File: config.mk
export PLATFORM = ihp-sg13g2
export DESIGN_NAME = mprj_cfg_serializer
export DESIGN_NICKNAME = d
export VERILOG_FILES = /design/src/rtl/mprj_cfg_serializer.sv
export SDC_FILE = /design/constraint.sdc
export NUM_CORES = 1
export LEC_CHECK = 0
export BUFFER_PORTS_ARGS = -buffer_cell sg13g2_buf_2
export CAP_MARGIN = 20
export CORE_AREA = 18 18 459 286
export CTS_CLUSTER_SIZE = 6
export DETAILED_ROUTE_END_ITERATION = 10
export DIE_AREA = 0 0 477 304
export PLACE_DENSITY = 0.77
export REMOVE_ABC_BUFFERS = 1
export SKIP_LAST_GASP = 1
export SLEW_MARGIN = 20
export SYNTH_ARGS = -nofsm -noshare
export SYNTH_HDL_FRONTEND = slang
export SYNTH_SLANG_ARGS = --single-unit
export TNS_END_PERCENT = 10
File: constraint.sdc
create_clock -name wb_clk_i -period 1.6 [get_ports wb_clk_i]
set_input_delay 0.32 -clock wb_clk_i [delete_from_list [all_inputs] [get_ports wb_clk_i]]
set_output_delay 0.32 -clock wb_clk_i [all_outputs]
set_load 0.005 [all_outputs]
File: src/rtl/mprj_cfg_serializer.sv
// Pad configuration loader: holds one CFG_BITS word per mprj_io pad and
// shifts the whole bank into the GPIO control chain, then strobes load.
// Bit order on the wire: pad IO_PADS-1 first, pad 0 last, each word MSB first.
module mprj_cfg_serializer #(
    parameter int                  IO_PADS     = 38,
    parameter int                  CFG_BITS    = 13,
    parameter int                  CLK_DIV     = 2,
    parameter logic [CFG_BITS-1:0] DEFAULT_CFG = 13'h0403
) (
    input  logic                wb_clk_i,
    input  logic                wb_rst_i,
    input  logic                cfg_we,
    input  logic [5:0]          cfg_addr,
    input  logic [CFG_BITS-1:0] cfg_wdata,
    output logic [CFG_BITS-1:0] cfg_rdata,
    input  logic                xfer_start,
    output logic                busy,
    output logic                done,
    output logic                serial_clock,
    output logic                serial_data_out,
    output logic                serial_load,
    output logic                serial_resetn
);

    localparam int N  = IO_PADS * CFG_BITS;
    localparam int PW = (IO_PADS > 1) ? $clog2(IO_PADS) : 1;
    localparam int BW = (CFG_BITS > 1) ? $clog2(CFG_BITS) : 1;
    localparam int DW = (CLK_DIV > 1) ? $clog2(CLK_DIV) : 1;
    // Bit counter is wide enough to hold N itself so it can never wrap.
    localparam int CW = $clog2(N + 1);
    localparam logic [6:0] PADS7 = 7'(IO_PADS);

    typedef enum logic [2:0] {
        IDLE,
        SHIFT_LO,
        SHIFT_HI,
        LOAD_WAIT,
        LOAD
    } state_t;

    state_t              state_q, state_d;
    logic [DW-1:0]       div_q, div_d;
    logic [PW-1:0]       pad_q, pad_d;
    logic [BW-1:0]       bit_q, bit_d;
    logic [CW-1:0]       cnt_q, cnt_d;
    logic                sdo_q, sdo_d;
    logic                done_q, done_d;
    logic                rstn_q;
    logic [CFG_BITS-1:0] rdata_q;
    logic [CFG_BITS-1:0] bank_q [IO_PADS];
    logic                phase_end;
    logic                addr_ok;

    assign phase_end = (div_q == DW'(CLK_DIV - 1));
    assign addr_ok   = ({1'b0, cfg_addr} < PADS7);

    // Configuration bank: writes only while idle so the bank is frozen during a shift.
    always_ff @(posedge wb_clk_i) begin
        if (wb_rst_i) begin
            for (int i = 0; i < IO_PADS; i++) bank_q[i] <= DEFAULT_CFG;
        end else if (cfg_we && addr_ok && (state_q == IDLE)) begin
            bank_q[cfg_addr[PW-1:0]] <= cfg_wdata;
        end
    end

    // Registered readback; same-cycle write is not yet visible here.
    always_ff @(posedge wb_clk_i) begin
        if (wb_rst_i) rdata_q <= '0;
        else          rdata_q <= addr_ok ? bank_q[cfg_addr[PW-1:0]] : '0;
    end

    // Sequencer state, divider, bit pointer and output registers.
    always_ff @(posedge wb_clk_i) begin
        if (wb_rst_i) begin
            state_q <= IDLE;
            div_q   <= '0;
            pad_q   <= '0;
            bit_q   <= '0;
            cnt_q   <= '0;
            sdo_q   <= 1'b0;
            done_q  <= 1'b0;
            rstn_q  <= 1'b0;
        end else begin
            state_q <= state_d;
            div_q   <= div_d;
            pad_q   <= pad_d;
            bit_q   <= bit_d;
            cnt_q   <= cnt_d;
            sdo_q   <= sdo_d;
            done_q  <= done_d;
            rstn_q  <= 1'b1;
        end
    end

    // Next state: each non-idle state lasts CLK_DIV cycles; data is set up on SHIFT_LO entry.
    always_comb begin
        state_d = state_q;
        div_d   = (state_q == IDLE || phase_end) ? '0 : div_q + 1'b1;
        pad_d   = pad_q;
        bit_d   = bit_q;
        cnt_d   = cnt_q;
        sdo_d   = sdo_q;
        done_d  = 1'b0;
        case (state_q)
            IDLE: begin
                if (xfer_start) begin
                    state_d = SHIFT_LO;
                    pad_d   = PW'(IO_PADS - 1);
                    bit_d   = BW'(CFG_BITS - 1);
                    cnt_d   = '0;
                    sdo_d   = bank_q[IO_PADS-1][CFG_BITS-1];
                end
            end
            SHIFT_LO: begin
                if (phase_end) state_d = SHIFT_HI;
            end
            SHIFT_HI: begin
                if (phase_end) begin
                    if (cnt_q == CW'(N - 1)) begin
                        state_d = LOAD_WAIT;
                    end else begin
                        state_d = SHIFT_LO;
                        cnt_d   = cnt_q + 1'b1;
                        if (bit_q == '0) begin
                            bit_d = BW'(CFG_BITS - 1);
                            pad_d = pad_q - 1'b1;
                        end else begin
                            bit_d = bit_q - 1'b1;
                        end
                        sdo_d = bank_q[pad_d][bit_d];
                    end
                end
            end
            LOAD_WAIT: begin
                if (phase_end) state_d = LOAD;
            end
            LOAD: begin
                if (phase_end) begin
                    state_d = IDLE;
                    done_d  = 1'b1;
                end
            end
            default: state_d = IDLE;
        endcase
    end

    assign cfg_rdata       = rdata_q;
    assign busy            = (state_q != IDLE);
    assign done            = done_q;
    assign serial_clock    = (state_q == SHIFT_HI);
    assign serial_data_out = sdo_q;
    assign serial_load     = (state_q == LOAD);
    assign serial_resetn   = rstn_q;

endmodule
# Word-level counts from Yosys, hierarchy flattened
# Memory sizes are Yosys's and may differ from the RTL's. A register that Yosys moved wholly into a read port is not among the register bits.
# Cells that the tools add are included.
totals:
  ramBits: 494
  register_bits: 26
  input_bits: 23
  word_cells: 84
  output_inout_bits: 19
  n_memories: 1
memory_table:
  columns: ["name", "words", "word_bits", "read_ports", "rd_clocked_by_memory_dff", "write_ports", "line", "text"]
  rows:
  - ["bank_q", 38, 13, 3, 1, 38, "50", "logic [CFG_BITS-1:0] bank_q [IO_PADS];"]
op_classes:
  n_addsub: 4
  order_cmp: 2
  bitwise_logic: 2
  n_reduce_logical: 13
  muxes: 43
  eq_ne: 11
ops:
  columns: ["cell", "n"]
  rows:
  - ["2-to-1 mux 6 bit", 8]
  - ["2-to-1 mux 4 bit", 7]
  - ["2-to-1 mux 9 bit", 3]
  - ["case mux 9 bit (2 select lines)", 1]
  - ["2-to-1 mux 3 bit", 5]
  - ["case mux 3 bit (5 select lines)", 1]
  - ["2-to-1 mux 13 bit", 1]
  - ["OR reduction 13 bit", 1]
  - ["2-to-1 mux 1 bit", 12]
  - ["case mux 6 bit (2 select lines)", 1]
  - ["adder 9 x 1 -> 9 bit (second input constant)", 1]
  - ["equality test 9 bit (second input constant)", 1]
  - ["inequality test 2 bit (second input constant)", 4]
  - ["case mux 4 bit (2 select lines)", 1]
  - ["equality test 3 x 2 -> 1 bit (second input constant)", 2]
  - ["less-than comparator 6 bit (second input constant)", 1]
  - ["OR reduction 2 bit", 3]
  - ["subtractor 6 x 1 -> 6 bit (second input constant)", 1]
  - ["less-than comparator 4 x 5 -> 1 bit (second input constant)", 1]
  - ["AND reduction 5 bit", 1]
  - ["binary-select mux 1 bit (select 4 bit)", 1]
  - ["logical NOT 4 bit", 1]
  - ["inequality test 2 x 1 -> 1 bit (second input constant)", 2]
  - ["AND reduction 4 bit", 1]
  - ["12 further kinds", 14]

# Longest topological paths before layout
# Gate-level depths: netlist of run 1.
# An unclocked memory read counts as a cell.
depth:
  word_depth: 11
  depth_mapped: 15
  depth_no_buf: 9

# Worst setup path after synthesis of run 1
# No wires, ideal clock.
synth_timing:
  path_kind: "reg2reg"
  from: "register bit_q[3]"
  to: "register sdo_q (netlist: serial_data_out)"
  setup_ns: 0.129
  setup_slack_ns: -0.159
  n_path_buf: 3
  stages_incl_launch_ff: 13
  t_required_ns: 1.471
  period_less_slack_ns: 1.759
  t_arrival_ns: 1.630
  cell_sequence: "dfrbpq_1 buf_8 nor4_2 buf_8 buf_16 mux2_1 a221oi_1 a21oi_1 or3_1 or4_1 a221oi_1 a221oi_1 a22oi_1"
synth_between:
  elab_chain_cells: 11
  elab_cells_between_ends: 16
  cone_classes: "add/sub (1); mux (13); reduce/logical (1); memory (1)"
synth_lines:
  columns: ["element", "line", "text"]
  rows:
  - ["from (decl)", "44", "logic [BW-1:0] bit_q, bit_d;"]
  - ["from (signal assigned)", "87", "bit_q <= bit_d;"]
  - ["logical NOT 4 bit", "124", "if (bit_q == '0) begin"]
  - ["2-to-1 mux 6 bit", "124", null]
  - ["2-to-1 mux 6 bit", "119", "if (cnt_q == CW'(N - 1)) begin"]
  - ["2-to-1 mux 6 bit", "118", "if (phase_end) begin"]
  - ["2-to-1 mux 6 bit", "104", "case (state_q)"]
  - ["memory read (38 x 13 bit)", null, null]
  - ["binary-select mux 1 bit (select 4 bit) (*)", "130", "sdo_d = bank_q[pad_d][bit_d];"]
  - ["2-to-1 mux 1 bit (implied by the code) (*)", "130", null]
  - ["2-to-1 mux 1 bit (*)", "119", null]
  - ["2-to-1 mux 1 bit (*)", "118", null]
  - ["case mux 1 bit (2 select lines) (*)", "104", null]
  - ["to (signal assigned)", "89", "sdo_q <= sdo_d;"]
  - ["to (decl)", "46", "logic sdo_q, sdo_d;"]
# Mark *: on every way between the ends. The rest lies on a longest branch, timed or not. The select of a mux whose other input is x is not followed.
# A chain may end at the register's enable or synchronous reset.

# Worst setup path in the final report of run 1
layout_timing:
  from: "register bit_q[1]"
  to: "register sdo_q (netlist: serial_data_out)"
# Same word-level chain as after synthesis.

==> flow_metrics.py, run 1 <==
metrics = {
    "clocking": {
        "cts_tree": "built",
        "clk_pin_slew_ps": 30,
        "numCtsBuffers": 106,
        "clk_path_buf_depth": 3,
        "clk_latency_ps": 360,
        "cts_sinks": 533,
        "ctsRootBufferMaster": "buf_16",
        "cts_htree_levels": 4,
    },
    "layout": {
        "drive_gt1_share_pct": 13.8,
        "antennaDiodeCount": 0,
        "instances_no_fill": 4938,
        "area_delta_synth_final_pct": 24.3,
        "multi_input_area_um2": 30500,
        "nets": 4955,
        "nFillCells": 5372,
        "ff_latch_area_um2": 26100,
    },
    "floorplan": {
        "core_area_um2": 117000,
        "die-area_um2": 145000,
        "die_w_um": 477,
        "taps": 0,
        "start_util_pct": 53.7,
        "die_h_um": 304,
        "row_count": 70,
        "io_pins": 42,
    },
    "logic_synthesis": {
        "synth_commonest_cells": "dfrbpq_1, mux2_1, o21ai_1",
        "syn_area_per_cell_um2": 17.2,
        "yosysTopAreaCell": "dfrbpq_1",
        "synth_cells": 3641,
        "ys.flop_type": "dfrbpq_1",
        "syn_area_um2": 62600,
        "synth_seq_cells": 533,
        "synth.distinct_cells": 42,
        "ys_warn_count": 3,
        "synthTopCellsByArea": "dfrbpq_1, mux2_1, o21ai_1",
        "ys_seq_area_share_pct": 41.7,
        "yosysMostFrequentCell": "dfrbpq_1",
        "synth_top_area_share_pct": 41.7,
    },
    "timing": {
        "setup_viol": 37,
        "hold_viol_final": 0,
        "worst_pin_slew_ps": 606,
        "fanout_violations": 1,
        "max_freq_mhz": 451,
        "fin_ws_ps": -619,
        "finalCritPeriodShare_pct": 139,
        "finalClockSkew_ps": 26.8,
        "slew_headroom_pct": 75.8,
        "fin_tns_setup_ps": -1830,
        "rsz0062_at_grt": "yes",
        "drv_slew": 0,
        "period_minus_slack_ps": 2220,
    },
    "placement": {
        "place.gp.congestion": 0.711,
        "dp_hpwl_um": 157000,
        "io_buffers": 41,
        "dp.cells": 4789,
    },
    "global_routing": {
        "grt_antenna_before_repair": 0,
        "grt_use_total_pct": 17.1,
        "grt_max_degree": 17,
        "grt_overflow_total": 0,
        "grt_pass1_vias": 33600,
        "grt_first_pass_wirelength_um": 279000,
    },
    "setup_path": {
        "crit_required_ps": 1820,
        "cp-end-kind": "register",
        "cp-start-kind": "register",
        "arrival_ps": 2440,
        "path_max_fanout": 7,
        "critPathKind": "register to register",
    },
    "run": {
        "maxCapViolations": 0,
    },
    "detailed_routing": {
        "drc": 0,
        "post_drt_via_cell_ratio": 7.02,
        "dr.first_iter.drc_count": 3746,
        "wl_per_cell_um": 40.0,
        "wirelength_um": 198000,
        "via_count": 34700,
        "route.antenna.remaining_nets": 0,
        "first_pass_iters": 5,
    },
    "pwr": {
        "power.density_nw_per_um2": 483,
        "leakagePower_nw": 3040,
        "ir_worst_vdd_mv": 11.7,
    },
    "outcome": {
        "failed_checks": "fanout limit, setup timing",
        "status": "finished with violations",
    },
    "hold_path": {
        "hold_class": "input port to register",
    },
}
## power breakdown
part | total, mW | internal (mW) | switching, mW
combinational | 4.81 | 2.00 | 2.80
clock | 15.0 | 10.2 | 4.79
sequential | 17.8 | 17.7 | 0.0365
total | 37.6 | 29.9 | 7.63
## cells in the final DEF (no fill, tap or decap), types with 12 or more instances in the layout
master and instances:
buf_2 235, and3_1 16, buf_8 116, or3_1 13
and2_1 37, mux4_1 25, nand2_2 19, mux2_1 525
dfrbpq_1 528, tiehi 533, or2_1 13, a22oi_1 319
nand4_1 99, o21ai_1 399, nand2_1 136, a221oi_1 59
buf_16 131, a21oi_1 110, nor2b_1 396, nand3_1 103
a21o_1 35, nor3_1 61, buf_4 128, inv_1 40
xnor2_1 12, nand2b_1 53, nor2_1 97, buf_1 610
## registers in the layout, indices dropped and copies added, names as in the netlist
signal	flops
cnt_q	9
bit_q	4
serial_resetn	1
done	1
div_q	1
serial_data_out	1
cfg_rdata	13
bank_q	494
pad_q	6
state_q	3
## cells by family (layout without fill, tap and decap cells)
logic type,after synthesis,after routing,share of synthesized area (%)
other,1,533,0.0116
AND/OR/NAND/NOR,1112,1112,16.3
AO/OA/AOI/OAI,928,928,15.1
XOR/XNOR,17,17,0.394
multiplexers,550,550,16.7
buffers and inverters,500,1265,9.78
flip-flops,533,533,41.7
## stage by stage
stage	power (mW)	utilization (%)	hold slack [ps]	setup slack (ps)	cell area, um^2
finish	37.6	66.8	223	-619	77900
global route	38.2	66.8	178	-614	77900
CTS	37.1	66.3	146	-509	77400
detailed placement	22.2	61.7	337	-644	72000
global placement	22.1	61.7	321	-612	72000
floorplan	20.2	-	298	-5470	60600
## timing repair
item | 4_1_cts | 5_1_grt
resized for setup | 30 | 64
setup endpoints to repair | 219 | 429
setup buffers | 14 | 24
hold buffers | 0 | 0
pin swaps | 18 | 45
## layout make-up
cell class,count,share of cell area [%]
Multi-Input combinational cell,2607,39.2
Sequential cell,533,33.5
Timing Repair Buffer,1107,15.4
Clock buffer,113,6.58
Tie cell,533,4.97
Inverter,44,0.324
Clock inverter,1,0.00699
## layer usage
layer,vias up,global-route usage [%],wire length (um)
Metal2,15900,34.0,74600
Metal5,-,2.21,9330
Metal4,402,1.50,18500
Metal1,15600,-,-
Metal3,2722,30.7,95100
## path summary, 6_finish.rpt
check                                  start         endpoint  slack [ps]  depth (start not counted)
worst max-delay path                bit_q[1]  serial_data_out        -620                         15
worst min-delay path            cfg_wdata[3]    bank_q[15][3]         220                          2
worst max register to register      bit_q[1]  serial_data_out        -620                         15
worst min register to register      cnt_q[1]         cnt_q[1]         350                          2
## critical path, stage by stage (launching register included)
cell,delay [ps]
dfrbpq_2,200
nor4_2,190
buf_1,110
buf_1,70
buf_1,100
buf_2,150
buf_2,140
buf_1,140
mux4_1,150
or2_1,110
nand3_1,50
o21ai_1,60
nand3_1,80
nand4_1,240
a221oi_1,220
a22oi_1,100
No activity file was read; power rests on OpenSTA's default activity.
==> run 2, diff against run 1 <==
CORE_AREA = 18 18 437 273   (was 18 18 459 286)
DIE_AREA = 0 0 455 291   (was 0 0 477 304)
PLACE_DENSITY = 0.81   (was 0.77)
clock period = 2.2 ns   (was 1.6 ns; I/O delays follow)
==> run 2 against run 1 <==
  * The flow still finishes with violations (fanout limit, setup timing)
  * Via count shrank 3.3%
  * Wire length shrank 5.6%
  * Sequential share of layout area grew 2.5 points
  * Hold slack gained 97 ps
  * Sequential power shrank 28%
  * Sequential cell count is the same
  * Critical path depth shrank 4
  * Combinational power shrank 39%
  * Clock power shrank 27%
  * Critical path type unchanged
  * Critical endpoint unchanged
==> flow_metrics.py, run 2 (synthesis gave the netlist of run 1 again) <==
metrics = {
    "outcome": {
        "status": "finished with violations",
        "failed_checks": "fanout limit, setup timing",
    },
    "setup_path": {
        "cp-end-kind": "register",
        "critical_path.slowest_cell": "nor2_1",
        "r2r-end": "serial_data_out",
        "crit_required_ps": 2410,
        "critPathTopFamily": "simple AND/OR/NAND/NOR gates",
        "max_stage_delay_ps": 400,
        "rr_startpoint": "pad_q[0]",
        "crit_path_end": "serial_data_out",
        "r2r_slack_ps": -6,
        "crit_cells": 11,
        "crit_top_cell": "nand4_1",
        "critPathKind": "register to register",
        "critical_path.startpoint": "pad_q[0]",
        "cp-start-kind": "register",
        "path_cells": "buf_1 > inv_2 > nor2_1 > buf_2 > a22oi_1 > nand4_1 > a21o_1 > nand4_1 > a21oi_1 > nand4_1 > a22oi_1",
        "arrival_ps": 2420,
        "cp_num_buf_inv": 3,
        "rr_worst_depth": 11,
        "path_max_fanout": 7,
    },
    "clocking": {
        "holdBufCountCts": 0,
        "numCtsBuffers": 106,
        "clk_path_buf_depth": 3,
        "cts_tree": "built",
        "clk_pin_slew_ps": 30,
        "ctsRootBufferMaster": "buf_16",
        "cts_sinks": 533,
        "cts_htree_levels": 4,
        "clk_latency_ps": 360,
    },
    "floorplan": {
        "io_pins": 42,
        "start_util_pct": 59.1,
        "die_w_um": 455,
        "die_h_um": 291,
        "core_area_um2": 106000,
        "die-area_um2": 132000,
        "taps": 0,
        "row_count": 67,
    },
    "timing": {
        "hold_ws_ps": 320,
        "slew_headroom_pct": 80.9,
        "hold_viol_final": 0,
        "max_freq_mhz": 453,
        "rsz0062_at_grt": "yes",
        "finalClockSkew_ps": 24.9,
        "fin_ws_ps": -6.10,
        "setup_viol": 1,
        "period_minus_slack_ps": 2210,
        "fanout_violations": 1,
        "finalCritPeriodShare_pct": 100,
        "drv_slew": 0,
        "worst_pin_slew_ps": 480,
    },
    "global_routing": {
        "grt_antenna_before_repair": 0,
        "grt_pass1_vias": 32000,
        "grt_overflow_total": 0,
        "grt_first_pass_wirelength_um": 264000,
        "grt_use_total_pct": 17.7,
        "grt_max_degree": 17,
    },
    "layout": {
        "regMostFlops": "bank_q",
        "nets": 4606,
        "area_delta_synth_final_pct": 15.7,
        "antennaDiodeCount": 0,
        "largest_reg_flops": 494,
        "fin_area_um2": 72500,
        "final_cell_mix": "dfrbpq_1, tiehi, mux2_1, buf_1, o21ai_1",
        "drive_gt1_share_pct": 9.26,
    },
    "detailed_routing": {
        "wl_per_cell_um": 40.7,
        "post_drt_via_cell_ratio": 7.31,
        "wirelength_um": 187000,
        "first_pass_iters": 5,
        "via_count": 33500,
        "drc": 0,
        "dr.first_iter.drc_count": 4184,
        "route.antenna.remaining_nets": 0,
    },
    "placement": {
        "io_buffers": 41,
        "placedInstanceArea_um2": 67100,
        "dp_hpwl_um": 147000,
        "place.gp.congestion": 0.707,
    },
    "pwr": {
        "leakagePower_nw": 2610,
        "power.density_nw_per_um2": 369,
        "ir_worst_vdd_mv": 8.85,
    },
    "hold_path": {
        "hold_class": "register to register",
    },
    "run": {
        "maxCapViolations": 0,
    },
}
run 2: layout make-up:
class	count	area, um^2
fill	4810	33500
multi-input combinational	2607	30400
sequential	533	26100
timing repair buffer	758	6680
clock buffer	113	5130
tie	533	3870
inverter	44	250
clock inverter	1	5.44
run 2: timing repair:
item,4_1_cts,5_1_grt
gates resized for setup,3,31
setup buffers,0,13
endpoints found under the setup margin,1,3
pin swaps,2,15
run 2: how the worst min path moves through the flow:
stage | startpoint | to | slack, ps | cells after the start
after floorplan | cnt_q[8] | cnt_q[8] | 300 | 2
final | cnt_q[7] | cnt_q[7] | 320 | 2
after CTS | cfg_wdata[7] | bank_q[15][7] | 270 | 2
after detailed placement | cnt_q[7] | cnt_q[7] | 320 | 2
after global placement | cnt_q[8] | cnt_q[8] | 310 | 2
after global routing | cfg_wdata[9] | bank_q[18][9] | 290 | 2
run 2: worst register-to-register path: stages, from the launching register on:
cell and delay [ps]:
dfrbpq_1 260, buf_1 170, inv_2 120, nor2_1 400, buf_2 250, a22oi_1 110, nand4_1 60, a21o_1 160
nand4_1 170, a21oi_1 110, nand4_1 160, a22oi_1 110
run 2: where the power goes:
| part | internal [mW] | switching, mW |
|---|---|---|
| combinational | 1.05 | 1.87 |
| clock | 7.44 | 3.46 |
| sequential | 12.9 | 0.0308 |
| total | 21.4 | 5.36 |
run 2: routing by layer:
metal,track usage (%),vias to the layer above,part of all wire [%],wire length [um]
Metal1,-,14900,-,-
Metal2,35.4,15200,37,69000
Metal3,31.4,2988,48,89100
Metal4,2.18,479,11,20300
Metal5,2.04,-,4.4,8140
run 2: stage by stage:
| step | power, mW | util (%) | std cells | setup slack [ps] | TNS [ps] |
|---|---|---|---|---|---|
| 6_report | 26.7 | 68.4 | 4589 | -6.10 | -6.10 |
| 5_1_grt | 27.1 | 68.4 | 4589 | -22.5 | -22.5 |
| 4_1_cts | 26.4 | 68.1 | 4576 | 20.8 | 0 |
| 3_5_place_dp | 15.7 | 63.3 | 4462 | -101 | -7150 |
| 3_3_place_gp | 15.6 | 63.3 | 4462 | -52.5 | -711 |
| 2_1_floorplan | 14.7 | - | 3717 | -4870 | -414210 |
